File: src/rtl/prefix_pkg.sv
// Shared helpers for the parallel-prefix adder: log2, topology ids, wiring rule.
// Latency: none; constants and elaboration-time functions only.
// Backpressure: not applicable.
package prefix_pkg;

  localparam int TOPO_KOGGE_STONE = 0;
  localparam int TOPO_SKLANSKY    = 1;

  // Smallest n with 2**n >= value; used to size the prefix network.
  function automatic int clog2(input int value);
    int r;
    r = 0;
    for (int i = 0; i < 31; i++) begin
      if ((1 << i) < value) r = i + 1;
    end
    return r;
  endfunction

  // Node that 'node' combines with at prefix 'level', or -1 when it passes through.
  // Kogge-Stone looks back by 2**level; Sklansky reaches to the top node of the
  // lower half of its 2**(level+1) block.
  function automatic int prefix_partner(input int topology, input int level, input int node);
    int span;
    span = 1 << level;
    if (topology == TOPO_SKLANSKY) begin
      if ((node & span) != 0) return (node / (2 * span)) * (2 * span) + span - 1;
    end else begin
      if (node >= span) return node - span;
    end
    return -1;
  endfunction

endpackage

File: src/rtl/prefix_level.sv
// One combinational prefix level: big-circle cells where a partner exists, wires elsewhere.
// Latency: combinational.
// Backpressure: none; stage registering is done by the instantiating adder.
module prefix_level
  import prefix_pkg::*;
#(
  parameter int WIDTH    = 32,
  parameter int TOPOLOGY = TOPO_KOGGE_STONE,
  parameter int LEVEL    = 0
) (
  input  logic [WIDTH-1:0] g_i,
  input  logic [WIDTH-1:0] p_i,
  output logic [WIDTH-1:0] g_o,
  output logic [WIDTH-1:0] p_o
);

  for (genvar i = 0; i < WIDTH; i++) begin : g_node
    localparam int J = prefix_partner(TOPOLOGY, LEVEL, i);
    if (J >= 0) begin : g_combine
      assign g_o[i] = g_i[i] | (p_i[i] & g_i[J]);
      assign p_o[i] = p_i[i] & p_i[J];
    end else begin : g_pass
      assign g_o[i] = g_i[i];
      assign p_o[i] = p_i[i];
    end
  end

endmodule

File: src/rtl/pipelined_prefix_adder.sv
// Pipelined parallel-prefix add/subtract with carry, overflow and zero flags plus a sideband tag.
// Latency: NS = ceil(clog2(WIDTH)/STAGE_LEVELS) cycles from accept to out_valid.
// Backpressure: single global advance (out_ready | ~out_valid); all stages freeze together, bubbles kept.
module pipelined_prefix_adder
  import prefix_pkg::*;
#(
  parameter int WIDTH        = 32,
  parameter int STAGE_LEVELS = 2,
  parameter int TOPOLOGY     = TOPO_KOGGE_STONE,
  parameter int TAG_W        = 4
) (
  input  logic             clk,
  input  logic             rst_n,
  input  logic             in_valid,
  output logic             in_ready,
  input  logic [WIDTH-1:0] a,
  input  logic [WIDTH-1:0] b,
  input  logic             cin,
  input  logic             sub,
  input  logic [TAG_W-1:0] tag_in,
  output logic             out_valid,
  input  logic             out_ready,
  output logic [WIDTH-1:0] sum,
  output logic             cout,
  output logic             ovf,
  output logic             zero,
  output logic [TAG_W-1:0] tag_out
);

  localparam int L  = clog2(WIDTH);
  localparam int NS = (L + STAGE_LEVELS - 1) / STAGE_LEVELS;

  logic adv;

  // Stage inputs: index 0 is the combinational operand prep, 1..NS-1 are stage registers.
  logic [WIDTH-1:0] st_g   [NS];
  logic [WIDTH-1:0] st_p   [NS];
  logic [WIDTH-1:0] st_p0  [NS];
  logic             st_c   [NS];
  logic             st_vld [NS];
  logic [TAG_W-1:0] st_tag [NS];

  // Per-level inputs and outputs of the prefix network.
  logic [WIDTH-1:0] lvl_gi [L];
  logic [WIDTH-1:0] lvl_pi [L];
  logic [WIDTH-1:0] lvl_go [L];
  logic [WIDTH-1:0] lvl_po [L];

  logic [WIDTH-1:0] b_eff, prep_g, prep_p;
  logic             prep_c;

  logic [WIDTH-1:0] carry, sum_d, sum_q;
  logic             cout_d, ovf_d, zero_d;
  logic             cout_q, ovf_q, zero_q, out_valid_q;
  logic [TAG_W-1:0] tag_q;

  // Whole-word group propagate is not needed by the result.
  logic             unused_grp_p;
  assign unused_grp_p = &{1'b0, lvl_po[L-1]};

  assign adv      = out_ready | ~out_valid_q;
  assign in_ready = adv;

  // Operand conditioning: invert B for subtract, force carry-in, fold carry-in into bit 0.
  always_comb begin
    b_eff     = b ^ {WIDTH{sub}};
    prep_c    = sub | cin;
    prep_p    = a ^ b_eff;
    prep_g    = a & b_eff;
    prep_g[0] = prep_g[0] | (prep_p[0] & prep_c);
  end

  assign st_g[0]   = prep_g;
  assign st_p[0]   = prep_p;
  assign st_p0[0]  = prep_p;
  assign st_c[0]   = prep_c;
  assign st_vld[0] = in_valid;
  assign st_tag[0] = tag_in;

  // Levels that open a group read the stage register; the others chain from the level below.
  for (genvar k = 0; k < L; k++) begin : g_lvl
    if (k % STAGE_LEVELS == 0) begin : g_head
      assign lvl_gi[k] = st_g[k / STAGE_LEVELS];
      assign lvl_pi[k] = st_p[k / STAGE_LEVELS];
    end else begin : g_chain
      assign lvl_gi[k] = lvl_go[k-1];
      assign lvl_pi[k] = lvl_po[k-1];
    end

    prefix_level #(
      .WIDTH    (WIDTH),
      .TOPOLOGY (TOPOLOGY),
      .LEVEL    (k)
    ) u_level (
      .g_i (lvl_gi[k]),
      .p_i (lvl_pi[k]),
      .g_o (lvl_go[k]),
      .p_o (lvl_po[k])
    );
  end

  // Pipeline registers between level groups; the last group feeds the output register.
  for (genvar s = 1; s < NS; s++) begin : g_stage
    localparam int SRC = s * STAGE_LEVELS - 1;

    logic [WIDTH-1:0] g_q, p_q, p0_q;
    logic             c_q, vld_q;
    logic [TAG_W-1:0] stag_q;

    // Whole stage moves on adv (bubbles included) and otherwise holds.
    always_ff @(posedge clk or negedge rst_n) begin
      if (!rst_n) begin
        vld_q  <= 1'b0;
        g_q    <= '0;
        p_q    <= '0;
        p0_q   <= '0;
        c_q    <= 1'b0;
        stag_q <= '0;
      end else if (adv) begin
        vld_q  <= st_vld[s-1];
        g_q    <= lvl_go[SRC];
        p_q    <= lvl_po[SRC];
        p0_q   <= st_p0[s-1];
        c_q    <= st_c[s-1];
        stag_q <= st_tag[s-1];
      end
    end

    assign st_g[s]   = g_q;
    assign st_p[s]   = p_q;
    assign st_p0[s]  = p0_q;
    assign st_c[s]   = c_q;
    assign st_vld[s] = vld_q;
    assign st_tag[s] = stag_q;
  end

  // Sum and flags: final group generates are the carries out of each bit position.
  always_comb begin
    carry  = lvl_go[L-1];
    sum_d  = st_p0[NS-1] ^ {carry[WIDTH-2:0], st_c[NS-1]};
    cout_d = carry[WIDTH-1];
    ovf_d  = carry[WIDTH-1] ^ carry[WIDTH-2];
    zero_d = ~|sum_d;
  end

  // Output register: result and flags stay frozen while the consumer stalls.
  always_ff @(posedge clk or negedge rst_n) begin
    if (!rst_n) begin
      out_valid_q <= 1'b0;
      sum_q       <= '0;
      cout_q      <= 1'b0;
      ovf_q       <= 1'b0;
      zero_q      <= 1'b0;
      tag_q       <= '0;
    end else if (adv) begin
      out_valid_q <= st_vld[NS-1];
      sum_q       <= sum_d;
      cout_q      <= cout_d;
      ovf_q       <= ovf_d;
      zero_q      <= zero_d;
      tag_q       <= st_tag[NS-1];
    end
  end

  assign out_valid = out_valid_q;
  assign sum       = sum_q;
  assign cout      = cout_q;
  assign ovf       = ovf_q;
  assign zero      = zero_q;
  assign tag_out   = tag_q;

endmodule

File: config.mk
export PLATFORM = asap7
export DESIGN_NAME = pipelined_prefix_adder
export DESIGN_NICKNAME = d
export VERILOG_FILES = /design/src/rtl/prefix_pkg.sv /design/src/rtl/prefix_level.sv /design/src/rtl/pipelined_prefix_adder.sv
export SDC_FILE = /design/constraint.sdc
export NUM_CORES = 1
export LEC_CHECK = 0
export BUFFER_PORTS_ARGS = -buffer_cell BUFx3_ASAP7_75t_R
export CORE_MARGIN = 1.2
export CORE_UTILIZATION = 40
export CORNER = TC
export CTS_CLUSTER_DIAMETER = 10
export CTS_CLUSTER_SIZE = 30
export DETAILED_ROUTE_END_ITERATION = 16
export SLEW_MARGIN = 0
export SYNTH_ARGS = -nofsm -noshare
export SYNTH_HDL_FRONTEND = slang
export SYNTH_SLANG_ARGS = --single-unit
File: constraint.sdc
# times in ps, capacitances in fF
create_clock -name clk -period 360 [get_ports clk]
set_input_delay 72 -clock clk [delete_from_list [all_inputs] [get_ports clk]]
set_output_delay 72 -clock clk [all_outputs]
set_load 2 [all_outputs]
# Yosys cells after proc, flatten, opt, wreduce, memory -nomap -nowiden
# Cells that the tools add are included.
[classes] bitwise=381 n_reduce_logical=2
[ops] op="1-bit bitwise AND" count=243
[ops] op="1-bit OR" count=132
[ops] op="32-bit XOR" count=3
[ops] op="32-bit bitwise AND" count=1
[ops] op="32-bit OR reduction" count=1
[ops] op="1-bit logical NOT" count=1
[ops] op="1-bit inverter" count=1
[ops] op="1-bit XOR" count=1
[word_totals] input_bits=74 ff_bits=244 elab_cells=401 out_inout_bits=41

# Depth between registers and ports, before layout
# Gate-level depths: netlist (run 1).
[depth] depth_word=8 depth_mapped=8 ltp_nobuf=7

# Modules after synthesis
# From an unflattened synthesis (run 1), not the netlist that was laid out.
[unflattened] hier_cells=1422 hier_area_um2=196.917
[by_module_without_submodules] mod="pipelined_prefix_adder" seq_area_each_um2=92.496 area_each_um2=167.947 cells_per_inst=1102 instances=1
[by_module_without_submodules] mod="prefix_level at g_lvl[0].u_level" seq_area_each_um2=0.000 area_each_um2=6.022 cells_per_inst=64 instances=1
[by_module_without_submodules] mod="prefix_level at g_lvl[1].u_level" seq_area_each_um2=0.000 area_each_um2=5.978 cells_per_inst=64 instances=1
[by_module_without_submodules] mod="prefix_level at g_lvl[2].u_level" seq_area_each_um2=0.000 area_each_um2=5.890 cells_per_inst=64 instances=1
[by_module_without_submodules] mod="prefix_level at g_lvl[3].u_level" seq_area_each_um2=0.000 area_each_um2=5.715 cells_per_inst=64 instances=1
[by_module_without_submodules] mod="prefix_level at g_lvl[4].u_level" seq_area_each_um2=0.000 area_each_um2=5.365 cells_per_inst=64 instances=1

# Least setup slack after synthesis (run 1)
# OpenSTA, ideal clock, no wires.
[synth_path] path_kind="register to output" startpoint="register out_valid_q (netlist: out_valid)" endpoint="output port in_ready" stages_incl_launch_ff=6 required_ps=288.0 n_path_buf=3 arrival_time_ps=225.4 slack_ps=62.6 path_cell_list="DFFASRHQNx1 NOR2x2 INVx2 BUFx2 BUFx3 BUFx3"
[synth_via] elab_chain_len=2
[synth_lines] element="from (decl)" line_no="pipelined_prefix_adder.sv:54" text="logic cout_q, ovf_q, zero_q, out_valid_q;"
[synth_lines] element="from (signal assigned)" line_no="pipelined_prefix_adder.sv:156" text="out_valid_q <= st_vld[NS-1];"
[synth_lines] element="1-bit inverter" line_no="pipelined_prefix_adder.sv:61" text="assign adv = out_ready | ~out_valid_q;"
[synth_lines] element="1-bit OR" line_no="pipelined_prefix_adder.sv:61"
[synth_lines] element="to (decl)" line_no="pipelined_prefix_adder.sv:15" text="output logic in_ready,"
# Every way passes these cells.

# Final worst setup path (run 1)
# Ends and elaborated chain as after synthesis.

==> qor.yml, run 1 <==
placement:
  portBuffers: 114
  place_congestion: 0.552
  placed_cells: 1674
  place_hpwl_um: 3070
  dpl_worst_slack_ps: 43.0
  placed_cell_area_um2: 206
final_layout:
  final_cell_mix: "DFFASRHQNx1, TIEHIx1, AO21x1"
  area_delta_synth_final_pct: 14.2
  fin_area_um2: 210
  nets: 1608
  fill_cells: 2326
  utilization: 0.467
  n_antenna_cell: 0
  drive_gt1_frac: 0.307
  final_cells: 1692
critical_path:
  critical_path_required_ps: 288
  worstPathMaxFanout: 30
  critPathLaunch: "out_valid"
  cp-start-kind: "flip-flop"
  path_class: "reg2out"
  r2r_cells: 6
  r2r_end: "zero"
  worstPathArrival_ps: 268
  cp-endpoint: "in_ready"
  r2r_slack_ps: 48
  r2r_start: "g_stage[2].g_q[7]"
  crit_path_max_incr_delay_ps: 74
  path_delay_family: "flip-flops"
  crit_chain: "NOR2x2 -> INVx8 -> BUFx16f -> BUFx6f"
  cp_slowest_cell: "DFFASRHQNx1"
  end_kind: "output pin"
  cp_num_cells: 4
  critical_path_buf_inv_count: 3
sta:
  drv_slew: 0
  grt_setup_unrepaired: "no"
  tns_ps: 0
  max_freq_mhz: 2940
  setup_ws_ps: 20.2
  fin_crit_ps: 340
  timing.hold.ws_ps: 10.3
  setup_viol: 0
  final.period_utilization: 0.944
  slew_headroom: 0.192
  tightest_slew_ps: 259
  hold_violations: 0
  finalClockSkew_ps: 6.90
synth:
  syn_area_per_cell_um2: 0.151
  ys.warnings.count: 1
  ys_ff_latch: 224
  synthCells: 1224
  synth.distinct_cells: 36
  synth_area_um2: 184
  synth_seq_area_share: 0.461
clocking:
  clkTransAtPathRegs_ps: 20
  cts_buffer_depth: 3
  clock_latency_ps: 79
  cts.sinks: 224
  root_buffer: "BUFx8"
  ctsHtreeMaxLevel: 1
  cts_made_buffers: 11
  cts_tree: "done"
floorplan:
  initial_core_util: 0.409
  rows: 78
  dieArea_um2: 569
  die_w_um: 23.9
  core_area_um2: 450
  ios: 115
  die_h_um: 23.9
worst_hold_path:
  hp-class: "in2reg"
grt:
  grt_pass1_vias: 10900
  grt_usage: 0.0844
  grt_max_degree: 133
  grt_pass1_wl_um: 6220
  grt-ovfl-total: 0
drt:
  drtIter0Drc: 388
  via_per_inst: 7.42
  avgRoutedWirePerCell_um: 2.40
  wl_um: 4070
  num_vias: 12500
  final_antenna_net_count: 0
  drt_first_pass_iters: 4
  drc: 0
job:
  cap_violations: 0
run_status:
  status: "finished clean"
power:
  powerDensity_nw_per_um2: 12700
  p_leak_nw: 132
  max-vdd-ir-drop_v: 0.00415
  power.total_mw: 2.67
[cell families after synthesis]
kind of cell	share of synthesized area
AOI/OAI and AO/OA	0.260
other	0.000237
buffers and inverters	0.0514
DFF	0.461
and+or+nand+nor	0.139
adders and majority gates	0.00285
xor gates and xnor gates	0.0853
[area by class of cell]
| cell class | count | area [µm²] | area share |
|---|---|---|---|
| multi-input cells | 826 | 89.8 | 0.427 |
| clock buffers | 12 | 3.16 | 0.0150 |
| repair buffers | 135 | 12.9 | 0.0612 |
| inverters | 112 | 5.00 | 0.0238 |
| clock inverters | 3 | 0.262 | 0.00125 |
| tie cells | 224 | 9.80 | 0.0466 |
| well taps | 156 | 4.55 | 0.0216 |
| flip-flops and latches | 224 | 84.9 | 0.404 |
[what timing repair did]
action	in CTS	in global routing
hold endpoints to repair	0	17
resized for setup	1	3
setup endpoints to repair	1	1
cloned	0	1
hold buffers	0	1
setup buffers	0	1
pin swaps	0	1
[state kept, by name (all words and copies together) (netlist names)]
name	cells
cout	1
g_stage.c_q	2
g_stage.g_q	64
g_stage.p0_q	62
g_stage.p_q	46
g_stage.stag_q	8
g_stage.vld_q	2
out_valid	1
ovf	1
sum	32
tag_out	4
zero	1
[synthesized netlist by cell type]
library cell,number,area share
OR5x1,17,0.011
INVx2,1,0.00032
OA21x2,102,0.057
AOI21x1,75,0.047
NOR2x1,49,0.023
TIEHIx1,1,0.00024
NOR3x1,1,0.00087
AO221x1,39,0.031
XOR2x2,26,0.023
AO32x2,1,0.00071
AO33x2,1,0.00079
XNOR2x2,72,0.063
NAND3x1,1,0.00087
OR3x1,18,0.0085
OR2x2,3,0.0014
BUFx3,8,0.0038
OR5x2,1,0.00071
OA211x2,23,0.015
AO22x1,13,0.0093
OA222x2,1,0.00095
BUFx2,53,0.021
AOI211x1,1,0.00095
INVx1,111,0.026
AOI221x1,2,0.0022
AO32x1,16,0.010
OR4x1,3,0.0017
AO21x1,134,0.064
AND3x1,28,0.013
OAI22x1,7,0.0055
NAND2x1,70,0.033
MAJx2,4,0.0028
AND4x1,6,0.0033
NOR2x2,1,0.00079
AND2x2,85,0.040
OAI21x1,26,0.016
DFFASRHQNx1,224,0.46
[worst min-delay path by stage]
| stage | start | endpoint | depth (start not counted) |
|---|---|---|---|
| 2_1_floorplan | rst_n | cout | 0 |
| 3_3_place_gp | g_stage[2].vld_q | out_valid | 1 |
| 3_5_place_dp | g_stage[2].vld_q | out_valid | 1 |
| 4_1_cts | rst_n | g_stage[1].vld_q | 1 |
| 5_1_grt | tag_in[1] | g_stage[1].stag_q[1] | 2 |
| 6_report | tag_in[1] | g_stage[1].stag_q[1] | 2 |
[layer usage]
metal  routed length [µm]  global-route usage  share of wire
M7                      0                   0              0
M6                      0                   0              0
M5                    106              0.0150          0.026
M4                    333              0.0125          0.082
M3                   1870               0.155           0.46
M2                   1760               0.234           0.43
[power breakdown]
group | internal [mW] | switching (mW) | leakage, nW
clock network | 0.190 | 0.237 | 5.18
registers | 0.955 | 0.192 | 39.0
logic | 0.570 | 0.523 | 88.3
Power figures use the tool's default switching activity.
==> inputs of run 2 (changes only) <==
Settings changed: CTS_BUF_LIST set to BUFx4_ASAP7_75t_R BUFx8_ASAP7_75t_R.
==> qor.yml, run 2 (synthesis gave the netlist of run 1 again) <==
final_layout:
  utilization: 0.465  # was 0.467
  largest_register_ffs: 64  # unchanged
  reg_top3: "g_stage.g_q (64), g_stage.p0_q (62), g_stage.p_q (46)"  # unchanged
  n_antenna_cell: 0  # unchanged
  regMostFlops: "g_stage.g_q"  # unchanged
  drive_gt1_frac: 0.307  # unchanged
  nets: 1608  # unchanged
  fill_cells: 2326  # unchanged
  final_cell_mix: "DFFASRHQNx1, TIEHIx1, AO21x1"  # unchanged
  final_cells: 1692  # unchanged
  area_delta_synth_final_pct: 13.6  # was 14.2%
placement:
  portBuffers: 114  # unchanged
  place_hpwl_um: 3070  # unchanged
  placed_cells: 1674  # unchanged
  place_congestion: 0.552  # unchanged
floorplan:
  dieArea_um2: 569  # unchanged
  initial_core_util: 0.409  # unchanged
  rows: 78  # unchanged
  die_h_um: 23.9  # unchanged
  ios: 115  # unchanged
  die_w_um: 23.9  # unchanged
  core_area_um2: 450  # unchanged
critical_path:
  path_delay_family: "flip-flops"  # unchanged
  cp_slowest_cell: "DFFASRHQNx1"  # unchanged
  crit_chain: "NOR2x2 -> INVx8 -> BUFx16f -> BUFx6f"  # unchanged
  r2r_start: "g_stage[2].g_q[7]"  # unchanged
  crit_path_max_incr_delay_ps: 78  # was 74 ps
  critical_path_required_ps: 288  # about the same
  cp-start-kind: "flip-flop"  # unchanged
  worstPathMaxFanout: 30  # unchanged
  r2r_slack_ps: 49  # was 48 ps
  end_kind: "output pin"  # unchanged
  r2r_end: "zero"  # unchanged
  path_class: "reg2out"  # unchanged
  r2r_cells: 6  # unchanged
  critical_path_buf_inv_count: 3  # unchanged
  critPathLaunch: "out_valid"  # unchanged
  worstPathArrival_ps: 278  # was 268 ps
run_status:
  status: "finished clean"  # unchanged
sta:
  hold_violations: 0  # unchanged
  fin_crit_ps: 350  # was 340 ps
  finalClockSkew_ps: 6.77  # was 6.90 ps
  slew_headroom: 0.233  # was 0.192
  drv_slew: 0  # unchanged
  timing.hold.ws_ps: 4.92  # was 10.3 ps
  tns_ps: 0  # unchanged
  setup_viol: 0  # unchanged
  tightest_slew_ps: 246  # was 259 ps
  final.period_utilization: 0.973  # was 0.944
  grt_setup_unrepaired: "no"  # unchanged
  max_freq_mhz: 2850  # was 2940 MHz
job:
  cap_violations: 0  # unchanged
power:
  p_leak_nw: 130  # was 132 nW
  powerDensity_nw_per_um2: 12300  # was 12,700 nW/µm²
  max-vdd-ir-drop_v: 0.00499  # was 0.00415 V
clocking:
  clock_latency_ps: 80  # was 79 ps
  cts_buffer_depth: 3  # unchanged
  cts.sinks: 224  # unchanged
  cts_made_buffers: 11  # unchanged
  ctsHtreeMaxLevel: 1  # unchanged
  root_buffer: "BUFx8"  # unchanged
  clkTransAtPathRegs_ps: 31  # was 20 ps
  cts_tree: "done"  # unchanged
drt:
  drc: 0  # unchanged
  final_antenna_net_count: 0  # unchanged
  wl_um: 4050  # was 4070 µm
  wl_m3_um: 1860  # was 1870 µm
  drt_first_pass_iters: 4  # unchanged
  m4_length_um: 316  # was 333 µm
  num_vias: 12500  # about the same
  wirelength_m2_um: 1780  # was 1760 µm
  via_per_inst: 7.38  # was 7.42
  drtIter0Drc: 378  # was 388
  avgRoutedWirePerCell_um: 2.39  # was 2.40 µm
worst_hold_path:
  hp-class: "in2async"  # was in2reg
grt:
  grt_usage: 0.0842  # was 0.0844
  grt-ovfl-total: 0  # unchanged
  grt_max_degree: 133  # unchanged
  grt_pass1_wl_um: 6220  # about the same
  grt_pass1_vias: 10900  # about the same
[run 2: cell count changes in the layout (fill, tap and decap cells not counted)]
cell	change
BUFx16f	-8
BUFx4	+1
BUFx8	+8
BUFx2	-1
[run 2: how the worst max path moves through the flow]
stage	endpoint	slack [ps]	cells after the start
2_1_floorplan	in_ready	63	5
3_3_place_gp	g_stage[1].g_q[3]	43	8
3_5_place_dp	g_stage[1].g_q[3]	43	8
4_1_cts	in_ready	3	4
5_1_grt	in_ready	3	4
6_report	in_ready	10	4
[run 2: per-stage QoR]
stage               instance area [µm²]  setup slack [ps]  power, mW
global route                        209              2.97       2.67
floorplan                           194              62.6       1.98
finish                              209              9.72       2.57
detailed placement                  206              43.0       2.26
global placement                    206              43.3       2.25
CTS                                 209              3.30       2.59
[run 2: timing repair]
item,CTS,global route
cloned,0,1
pin swaps,1,1
endpoints found under the hold margin,0,18
endpoints found under the setup margin,1,1
resized for setup,1,3
setup buffers,1,0
hold buffers,0,1
[run 2: final cells by class]
type / count / area (µm²) / area share
Multi-Input combinational cell: 826 / 89.8 / 0.429
Sequential cell: 224 / 84.9 / 0.406
Timing Repair Buffer: 135 / 12.9 / 0.0615
Tie cell: 224 / 9.80 / 0.0468
Inverter: 112 / 5.00 / 0.0239
Tap cell: 156 / 4.55 / 0.0217
Clock buffer: 12 / 2.03 / 0.00969
Clock inverter: 3 / 0.262 / 0.00125
[run 2: where the power goes]
part           switching, mW  internal (mW)
Combinational          0.523          0.570
Sequential             0.192          0.951
Clock                  0.221          0.116
[run 2: metal layers]
metal,global-route usage,share of wire
M7,0,0
M5,0.0148,0.025
M4,0.0126,0.078
M3,0.155,0.46
M2,0.233,0.44
M6,0,0
